`src/rtl/fsk_zero_cross_demod.sv`:
```
// -----------------------------------------------------------------------------
// fsk_zero_cross_demod
//
// Recovers FSK bits from a signed carrier sample stream. It measures the number
// of valid samples between successive rising zero crossings, with a hysteresis
// band around zero. Short periods decode as 1 and long periods decode as 0.
// A period counter that saturates flags loss of carrier.
//
// Parameters
//   W          sample width (two's complement)
//   CNT_W      period counter width; the counter saturates at 2^CNT_W-1
//   HYST       hysteresis magnitude; a sample must lie strictly beyond +/-HYST
//   THRESH     a period <= THRESH decodes as 1, a longer period decodes as 0
//   MIN_PERIOD a period shorter than this is treated as a glitch and dropped
//
// Ports
//   clk           system clock, rising edge
//   rst           asynchronous active-low reset
//   sample_valid  qualifies sample this cycle
//   sample        signed carrier sample
//   period_valid  one-cycle pulse when a new period is accepted
//   period_out    last accepted period in samples (held)
//   bit_out       decoded bit of the last accepted period (held)
//   carrier_lost  level; set on counter saturation, cleared by the next
//                 accepted period
// -----------------------------------------------------------------------------
module fsk_zero_cross_demod #(
    parameter int W          = 8,
    parameter int CNT_W      = 10,
    parameter int HYST       = 4,
    parameter int THRESH     = 192,
    parameter int MIN_PERIOD = 16
) (
    input  logic                clk,
    input  logic                rst,
    input  logic                sample_valid,
    input  logic signed [W-1:0] sample,
    output logic                period_valid,
    output logic [CNT_W-1:0]    period_out,
    output logic                bit_out,
    output logic                carrier_lost
);

    typedef enum logic [1:0] {
        ST_IDLE = 2'd0,
        ST_NEG  = 2'd1,
        ST_POS  = 2'd2
    } state_t;

    localparam logic signed [W-1:0] C_HYST_POS = W'(HYST);
    localparam logic signed [W-1:0] C_HYST_NEG = -C_HYST_POS;
    localparam logic [CNT_W-1:0]    C_CNT_MAX  = {CNT_W{1'b1}};
    localparam logic [CNT_W-1:0]    C_MIN_PER  = CNT_W'(MIN_PERIOD);
    localparam logic [CNT_W-1:0]    C_THRESH   = CNT_W'(THRESH);

    state_t           r_state;
    logic [CNT_W-1:0] r_cnt;
    logic             r_armed;
    logic             r_period_valid;
    logic [CNT_W-1:0] r_period_out;
    logic             r_bit_out;
    logic             r_carrier_lost;

    logic             w_above;
    logic             w_below;
    logic             w_rise;
    logic [CNT_W-1:0] w_cnt_inc;
    logic             w_sat;
    state_t           w_state_nxt;

    // Hysteresis comparisons, crossing detect and the candidate period.
    // w_cnt_inc doubles as the measured period P = cnt + 1. The counter is
    // cleared when it reaches the maximum value, so this addition never wraps.
    always_comb begin
        w_above   = (sample > C_HYST_POS);
        w_below   = (sample < C_HYST_NEG);
        w_rise    = (r_state == ST_NEG) && w_above;
        w_cnt_inc = r_cnt + {{(CNT_W-1){1'b0}}, 1'b1};
        w_sat     = (w_cnt_inc == C_CNT_MAX);
    end

    // Next polarity state; samples inside the hysteresis band never move it.
    always_comb begin
        w_state_nxt = r_state;
        case (r_state)
            ST_IDLE: begin
                if (w_above) begin
                    w_state_nxt = ST_POS;
                end else if (w_below) begin
                    w_state_nxt = ST_NEG;
                end else begin
                    w_state_nxt = ST_IDLE;
                end
            end
            ST_NEG: begin
                if (w_above) begin
                    w_state_nxt = ST_POS;
                end else begin
                    w_state_nxt = ST_NEG;
                end
            end
            ST_POS: begin
                if (w_below) begin
                    w_state_nxt = ST_NEG;
                end else begin
                    w_state_nxt = ST_POS;
                end
            end
            default: begin
                w_state_nxt = ST_IDLE;
            end
        endcase
    end

    // Polarity state, period counter, arming and all registered outputs.
    // Saturation takes priority over a coincident crossing. The first crossing
    // after reset or carrier loss only arms the detector.
    always_ff @(posedge clk or negedge rst) begin
        if (!rst) begin
            r_state        <= ST_IDLE;
            r_cnt          <= {CNT_W{1'b0}};
            r_armed        <= 1'b0;
            r_period_valid <= 1'b0;
            r_period_out   <= {CNT_W{1'b0}};
            r_bit_out      <= 1'b0;
            r_carrier_lost <= 1'b0;
        end else begin
            r_period_valid <= 1'b0;
            if (sample_valid) begin
                if (w_sat) begin
                    r_carrier_lost <= 1'b1;
                    r_state        <= ST_IDLE;
                    r_armed        <= 1'b0;
                    r_cnt          <= {CNT_W{1'b0}};
                end else begin
                    r_state <= w_state_nxt;
                    if (w_rise && !r_armed) begin
                        r_armed <= 1'b1;
                        r_cnt   <= {CNT_W{1'b0}};
                    end else if (w_rise && (w_cnt_inc >= C_MIN_PER)) begin
                        r_period_valid <= 1'b1;
                        r_period_out   <= w_cnt_inc;
                        r_bit_out      <= (w_cnt_inc <= C_THRESH);
                        r_carrier_lost <= 1'b0;
                        r_cnt          <= {CNT_W{1'b0}};
                    end else begin
                        // Ordinary sample or glitch crossing: keep counting.
                        r_cnt <= w_cnt_inc;
                    end
                end
            end else begin
                r_cnt <= r_cnt;
            end
        end
    end

    assign period_valid = r_period_valid;
    assign period_out   = r_period_out;
    assign bit_out      = r_bit_out;
    assign carrier_lost = r_carrier_lost;

endmodule

```
`config.mk`:
```
export PLATFORM = ihp-sg13g2
export DESIGN_NAME = fsk_zero_cross_demod
export DESIGN_NICKNAME = d
export VERILOG_FILES = /design/src/rtl/fsk_zero_cross_demod.sv
export SDC_FILE = /design/constraint.sdc
export NUM_CORES = 1
export LEC_CHECK = 0
export BUFFER_PORTS_ARGS = -buffer_cell sg13g2_buf_4
export CAP_MARGIN = 20
export CORE_UTILIZATION = 29
export DETAILED_ROUTE_END_ITERATION = 8
export GPL_ROUTABILITY_DRIVEN = 0
export PLACE_DENSITY = 0.53
export RECOVER_POWER = 50
export REMOVE_ABC_BUFFERS = 1
export SLEW_MARGIN = 40
export SYNTH_ARGS = -nofsm -noshare
export SYNTH_HDL_FRONTEND = slang
export SYNTH_SLANG_ARGS = --single-unit
```
`constraint.sdc`:
```
create_clock -name clk -period 3.4 [get_ports clk]
set_input_delay 0.68 -clock clk [delete_from_list [all_inputs] [get_ports clk]]
set_output_delay 0.68 -clock clk [all_outputs]
set_load 0.05 [all_outputs]
```
* After elaboration in Yosys (flattened, before gate mapping)
Cells that the tools add are included.
** Cells by class
- $add $sub $neg :: 1
- Order comparisons :: 4
- Equal/unequal tests :: 4
- Multiplexer cells :: 18
- Bitwise gates (word level) :: 2
- Reduce and logical (&&, ||, !) cells :: 10
** Operators with widths (count)
- 2-to-1 mux 10 bit :: 3
- adder 10 x 1 -> 10 bit, second input constant :: 1
- == test 10 bit, second input constant :: 1
- greater-or-equal comparator 10 x 5 -> 1 bit, second input constant :: 1
- less-or-equal comparator 10 x 8 -> 1 bit, second input constant :: 1
- 2-to-1 mux 1 bit :: 10
- greater-than comparator 8 x 4 -> 1 bit, second input constant :: 1
- less-than comparator 8 x 3 -> 1 bit, second input constant :: 1
- 2-to-1 mux 2 bit :: 4
- case mux 2 bit (3 select lines) :: 1
- AND reduction 4 bit :: 1
- nonzero test 2 bit :: 2
- logical AND 1 bit :: 3
- AND reduction 3 bit :: 1
- == test 2 x 1 -> 1 bit, second input constant :: 1
- == test 2 bit, second input constant :: 1
- logical NOT 2 bit :: 1
- != test 2 bit, second input constant :: 1
- inverter 1 bit :: 2
- AND reduction 2 bit :: 1
- logical NOT 1 bit :: 1
** Word-level totals
- Flip-flop bits (word level) :: 26
- Output and inout bits :: 13
- Logic and storage cells :: 46

* Logic depth before layout (Yosys ltp)
- Depth in word-level cells :: 7
- Gate-level depth with buffers :: 7

* Least setup slack after synthesis
No wires, ideal clock.
- Path kind :: input port to flip-flop
- Start :: input port sample[0]
- End :: register r_period_out[0] (netlist: period_out[0])
- Setup time :: 123 ps
- Arrival time :: 1460 ps
- Data required time :: 3277 ps
- Path slack :: 1817 ps
- Stages :: 6
- Cells stage by stage :: o21ai_1 -> a21oi_1 -> and2_1 -> and4_2 -> buf_8 -> mux2_1
** Between the ends
- Cells in the longest elaborated chain, start to end :: 5
- Elaborated cells between the ends (all ways) :: 6
** Ends and longest elaborated chain
- start, declared :: line 37 : input logic signed [W-1:0] sample,
- greater-than comparator 8 x 4 -> 1 bit (*) :: line 75 : w_above = (sample > C_HYST_POS);
- logical AND 1 bit (*) :: line 77 : w_rise = (r_state == ST_NEG) && w_above;
- logical AND 1 bit :: line 137 : if (w_rise && !r_armed) begin
- inverter 1 bit (no line)
- AND reduction 4 bit (no line) (*)
- end signal, assigned :: line 124 : r_period_out <= {CNT_W{1'b0}};
- end signal, assigned :: line 142 : r_period_out <= w_cnt_inc;
- end, declared :: line 60 : logic [CNT_W-1:0] r_period_out;
Every way passes the cells marked *; elsewhere a longest branch is shown, timed or not.
A chain may end at the register's enable or synchronous reset.

* Worst setup path after layout
- Start :: input port sample[0]
- End :: register r_period_out[3] (netlist: period_out[3])
The elaborated chain is that of the path after synthesis.

==> flow_summary.html <==
<table>
<tr><th>Metric</th><th>Value</th></tr>
<tr><th colspan="2">Setup path</th></tr>
<tr><td>Sort of element at the start of the critical path</td><td>input pin</td></tr>
<tr><td>Cell at the slowest stage of the critical path</td><td>and4_2</td></tr>
<tr><td>Endpoint arrival time on the critical path</td><td>1800 ps</td></tr>
<tr><td>Largest fanout of any net on the critical path</td><td>7</td></tr>
<tr><td>Endpoint kind of the worst setup timing path</td><td>flip-flop</td></tr>
<tr><td>Cell breakdown of the critical path</td><td>buf_4 -&gt; o21ai_1 -&gt; a21oi_1 -&gt; and2_1 -&gt; and4_2 -&gt; buf_1 -&gt; mux2_1</td></tr>
<tr><td>Delay of the slowest critical-path stage</td><td>270 ps</td></tr>
<tr><td>Data required time of the critical path</td><td>3480 ps</td></tr>
<tr><td>Path type of the worst setup path</td><td>input pin to flip-flop</td></tr>
<tr><th colspan="2">Detailed routing</th></tr>
<tr><td>Antenna-violating nets left</td><td>0</td></tr>
<tr><td># DRC</td><td>0</td></tr>
<tr><td>Final routed wirelength across all metal layers</td><td>4.597 mm</td></tr>
<tr><td>Vias after detailed routing</td><td>1176</td></tr>
<tr><td>Number of iterations in the first detailed-routing pass</td><td>4</td></tr>
<tr><td>Average vias per placed instance</td><td>between 6 and 7</td></tr>
<tr><td>Average wire length per cell after detail routing</td><td>25.40 um</td></tr>
<tr><td>Number of DRC markers in iteration 0</td><td>37</td></tr>
<tr><th colspan="2">STA</th></tr>
<tr><td>Number of max-fanout violations in the final report</td><td>0</td></tr>
<tr><td>Fraction of the cycle the final worst path needs</td><td>0.5059</td></tr>
<tr><td>Worst setup skew after layout</td><td>roughly 6.5 ps</td></tr>
<tr><td>Fin crit period</td><td>1720 ps</td></tr>
<tr><td>RSZ-0062 raised after global routing</td><td>false</td></tr>
<tr><td>Post-route setup TNS</td><td>0 ps</td></tr>
<tr><td>Slew @ Worst Pin</td><td>374.9 ps</td></tr>
<tr><td>Fmax</td><td>between 500 and 600 MHz</td></tr>
<tr><td>Worst slew slack as a fraction of its limit</td><td>0.8505</td></tr>
<tr><td>Finish-stage setup viols</td><td>0</td></tr>
<tr><td>Final setup margin</td><td>1680 ps</td></tr>
<tr><td>Count of final max-slew check failures</td><td>0</td></tr>
<tr><td>Final hold violation count</td><td>0</td></tr>
<tr><th colspan="2">Synth</th></tr>
<tr><td>Area share of the largest cell type after synthesis</td><td>0.4997</td></tr>
<tr><td>Synth Warn #</td><td>1</td></tr>
<tr><td>Area contributors post-synth</td><td>dfrbpq_1 (50%), mux2_1 (7.8%), o21ai_1 (5.7%)</td></tr>
<tr><td>Average footprint of a synthesized cell</td><td>~17 um2</td></tr>
<tr><td>Netlist area before placement</td><td>2549 um2</td></tr>
<tr><td>FF+latch count, synth</td><td>26</td></tr>
<tr><td>Sequential cell area fraction in the yosys report</td><td>0.4997</td></tr>
<tr><td>Biggest area consumer among synthesized cells</td><td>dfrbpq_1</td></tr>
<tr><td>Synth unique cells</td><td>25</td></tr>
<tr><td>Post-synthesis cell count</td><td>147</td></tr>
<tr><th colspan="2">Power</th></tr>
<tr><td>Switching part of the total power</td><td>0.2971</td></tr>
<tr><td>Cell area power density</td><td>337.6 nW/um2</td></tr>
<tr><td>Final total power</td><td>0.0009683 W</td></tr>
<tr><td>Power dissipated by switching net loads</td><td>0.0002877 W</td></tr>
<tr><td>Part of the power in registers</td><td>0.607</td></tr>
<tr><td>Maximum vdd ir drop</td><td>between 1 and 1.5 mV</td></tr>
<tr><td>Relative contribution of the clock network to total power</td><td>0.128</td></tr>
<tr><td>Leakage</td><td>359.0 nW</td></tr>
<tr><td>Internal</td><td>between 0.0006 and 0.0007 W</td></tr>
<tr><td>Combinational share of power</td><td>0.265</td></tr>
<tr><th colspan="2">Clocking</th></tr>
<tr><td>TritonCTS Sinks</td><td>26</td></tr>
<tr><td>Clk Tree Root Cell</td><td>buf_4</td></tr>
<tr><td>Clock buffers created by TritonCTS</td><td>5</td></tr>
<tr><td>Reg clk slew, reported paths</td><td>about 50 ps</td></tr>
<tr><td>Deepest clock path buffer count</td><td>2</td></tr>
<tr><td>Clock latency reported for the late side of the worst-skew pair</td><td>200 ps</td></tr>
<tr><td>Cts-stage hold buffer count</td><td>0</td></tr>
<tr><td>Gates resized, CTS repair</td><td>0</td></tr>
<tr><td>Number of levels in the clock H-tree</td><td>2</td></tr>
<tr><td>TritonCTS clock tree</td><td>done</td></tr>
<tr><td>Number of buffers added for setup after CTS</td><td>0</td></tr>
<tr><th colspan="2">Die</th></tr>
<tr><td>Area of the die</td><td>between 15000 and 20000 um2</td></tr>
<tr><td>Tap cells</td><td>0</td></tr>
<tr><td>Overall die width</td><td>128.8 um</td></tr>
<tr><td>Number of primary I/O pins</td><td>24</td></tr>
<tr><td>Starting utilization of the core area</td><td>0.3018</td></tr>
<tr><td>Count of standard-cell rows</td><td>24</td></tr>
<tr><td>Core region area</td><td>8448 um2</td></tr>
<tr><td>Die boundary height</td><td>128.8 um</td></tr>
<tr><th colspan="2">Worst hold path</th></tr>
<tr><td>Worst Hold Class</td><td>flip-flop to flip-flop</td></tr>
<tr><th colspan="2">Global route</th></tr>
<tr><td>Number of antenna violations at the first check in global routing</td><td>0</td></tr>
<tr><td>Via count of the first global-routing pass</td><td>about 1200</td></tr>
<tr><td>Gr usage total</td><td>0.04260</td></tr>
<tr><td>Sum of overflow across all layers after global routing</td><td>0</td></tr>
<tr><td>Maximum number of pins on one net before global-route repair</td><td>9</td></tr>
<tr><td>Global-route wire length before repair</td><td>7.826 mm</td></tr>
<tr><th colspan="2">Final layout</th></tr>
<tr><td>Post-layout net count</td><td>between 150 and 200</td></tr>
<tr><td>Post-layout utilization of the core</td><td>0.3396</td></tr>
<tr><td>Layout Area Growth over Synthesis</td><td>12.53%</td></tr>
<tr><td>Number of inserted diodes</td><td>0</td></tr>
<tr><td>Fraction of layout cells with a size suffix above 1</td><td>0.09945</td></tr>
<tr><th colspan="2">Place</th></tr>
<tr><td>Port Buf Inserts</td><td>23</td></tr>
<tr><td>Worst Setup Slack post-DPL</td><td>about 1500 ps</td></tr>
<tr><td>Post-DP HPWL</td><td>roughly 3.6 mm</td></tr>
<tr><th colspan="2">Job</th></tr>
<tr><td>Max_cap viols</td><td>0</td></tr>
<tr><th colspan="2">Outcome</th></tr>
<tr><td>Run status</td><td>finished clean</td></tr>
</table>
[sequential cells by signal, summed over array words and instances, names as in the netlist]
register,flops
r_cnt,10
bit_out,1
period_out,10
period_valid,1
r_state,2
carrier_lost,1
r_armed,1
[power by group through the flow]
stage	Combinational, W	Sequential [W]	Clock, W
global route	0.000280	0.000597	0.000141
floorplan	0.000100	0.000671	0
finish	0.000257	0.000587	0.000124
detailed placement	0.000293	0.000596	0
global placement	0.000291	0.000593	0
CTS	0.000293	0.000591	0.000130
[kinds of logic after synthesis]
kind of cell | after synthesis | share of synthesized area
AOI/OAI and AO/OA | 25 | 0.09176
xor gates and xnor gates | 8 | 0.04555
buffers and inverters | 16 | 0.05125
DFF | 26 | 0.4997
muxes | 11 | 0.07830
and+or+nand+nor | 61 | 0.2335
[worst paths after layout]
path                               from            end  slack [ps]  cells after the start
setup / recovery              sample[0]  period_out[3]        1680                      7
hold / removal             carrier_lost   carrier_lost         300                      2
setup reg to reg               r_cnt[1]  period_out[3]        1810                      6
hold reg to reg            carrier_lost   carrier_lost         300                      2
max in group asynchronous           rst  period_out[3]        2130                      3
min in group asynchronous           rst   carrier_lost         720                      1
[worst max-delay path, delay by kind of cell]
family | cells | cell delay (ps)
compound gates | 2 | 240
simple gates | 2 | 420
mux | 1 | 190
buf+inv | 2 | 270
[per-layer routing]
| layer | global-route usage | up-vias | wire (um) |
|---|---|---|---|
| Metal5 | 0 | - | 0 |
| Metal4 | 0.0005745 | 0 | 82 |
| Metal3 | 0.06491 | 18 | 2039 |
| Metal1 | - | 619 | - |
| Metal2 | 0.1103 | 539 | 2476 |
[Yosys cell counts (all sizes together)]
cell and instances:
dfrbpq 26, o21ai 16, nand2 12, mux2 11, nand3 11, inv 10, nand4 10, xnor2 7
buf 6, nor2 6, nor4 6, a21oi 5, a22oi 4, and4 4, nor3 4, and2 3
nand2b 2, and3 1, nand3b 1, nor2b 1, xor2 1
[through the flow]
stage / hold WS, ps / instances / instance area, um2
finish: 300.1 / 181 / 2869
global route: 329.9 / 181 / 2869
CTS: 308.5 / 181 / 2963
detailed placement: 292.0 / 174 / 2879
global placement: 293.1 / 174 / 2879
floorplan: 281.1 / 141 / 2473
[cells in the final DEF (no fill, tap or decap)]
| cell | synthesis | routed |
|---|---|---|
| dfrbpq_1 | 26 | 26 |
| buf_1 | 4 | 23 |
| o21ai_1 | 16 | 16 |
| buf_4 | 0 | 15 |
| inv_1 | 10 | 12 |
| nand2_1 | 12 | 12 |
| nand3_1 | 11 | 11 |
| mux2_1 | 11 | 11 |
| nand4_1 | 10 | 10 |
| xnor2_1 | 7 | 7 |
| nor2_1 | 5 | 5 |
| nor4_1 | 5 | 5 |
| a21oi_1 | 5 | 5 |
| nor3_1 | 4 | 4 |
| a22oi_1 | 4 | 4 |
| and2_1 | 3 | 3 |
| and4_1 | 3 | 3 |
| nand2b_1 | 2 | 2 |
| nor4_2 | 1 | 1 |
| nor2_2 | 1 | 1 |
| nor2b_1 | 1 | 1 |
| and4_2 | 1 | 1 |
| and3_1 | 1 | 1 |
| xor2_1 | 1 | 1 |
| nand3b_1 | 1 | 1 |
[final cells by class]
type | instances | area, um2
multi-input combinational | 105 | 1145
timing repair buffer | 33 | 312.1
fill | 558 | 5579
sequential | 26 | 1274
inverter | 10 | 54.43
clock buffer | 5 | 72.58
clock inverter | 2 | 10.89
(Power assumes the default switching activity.)
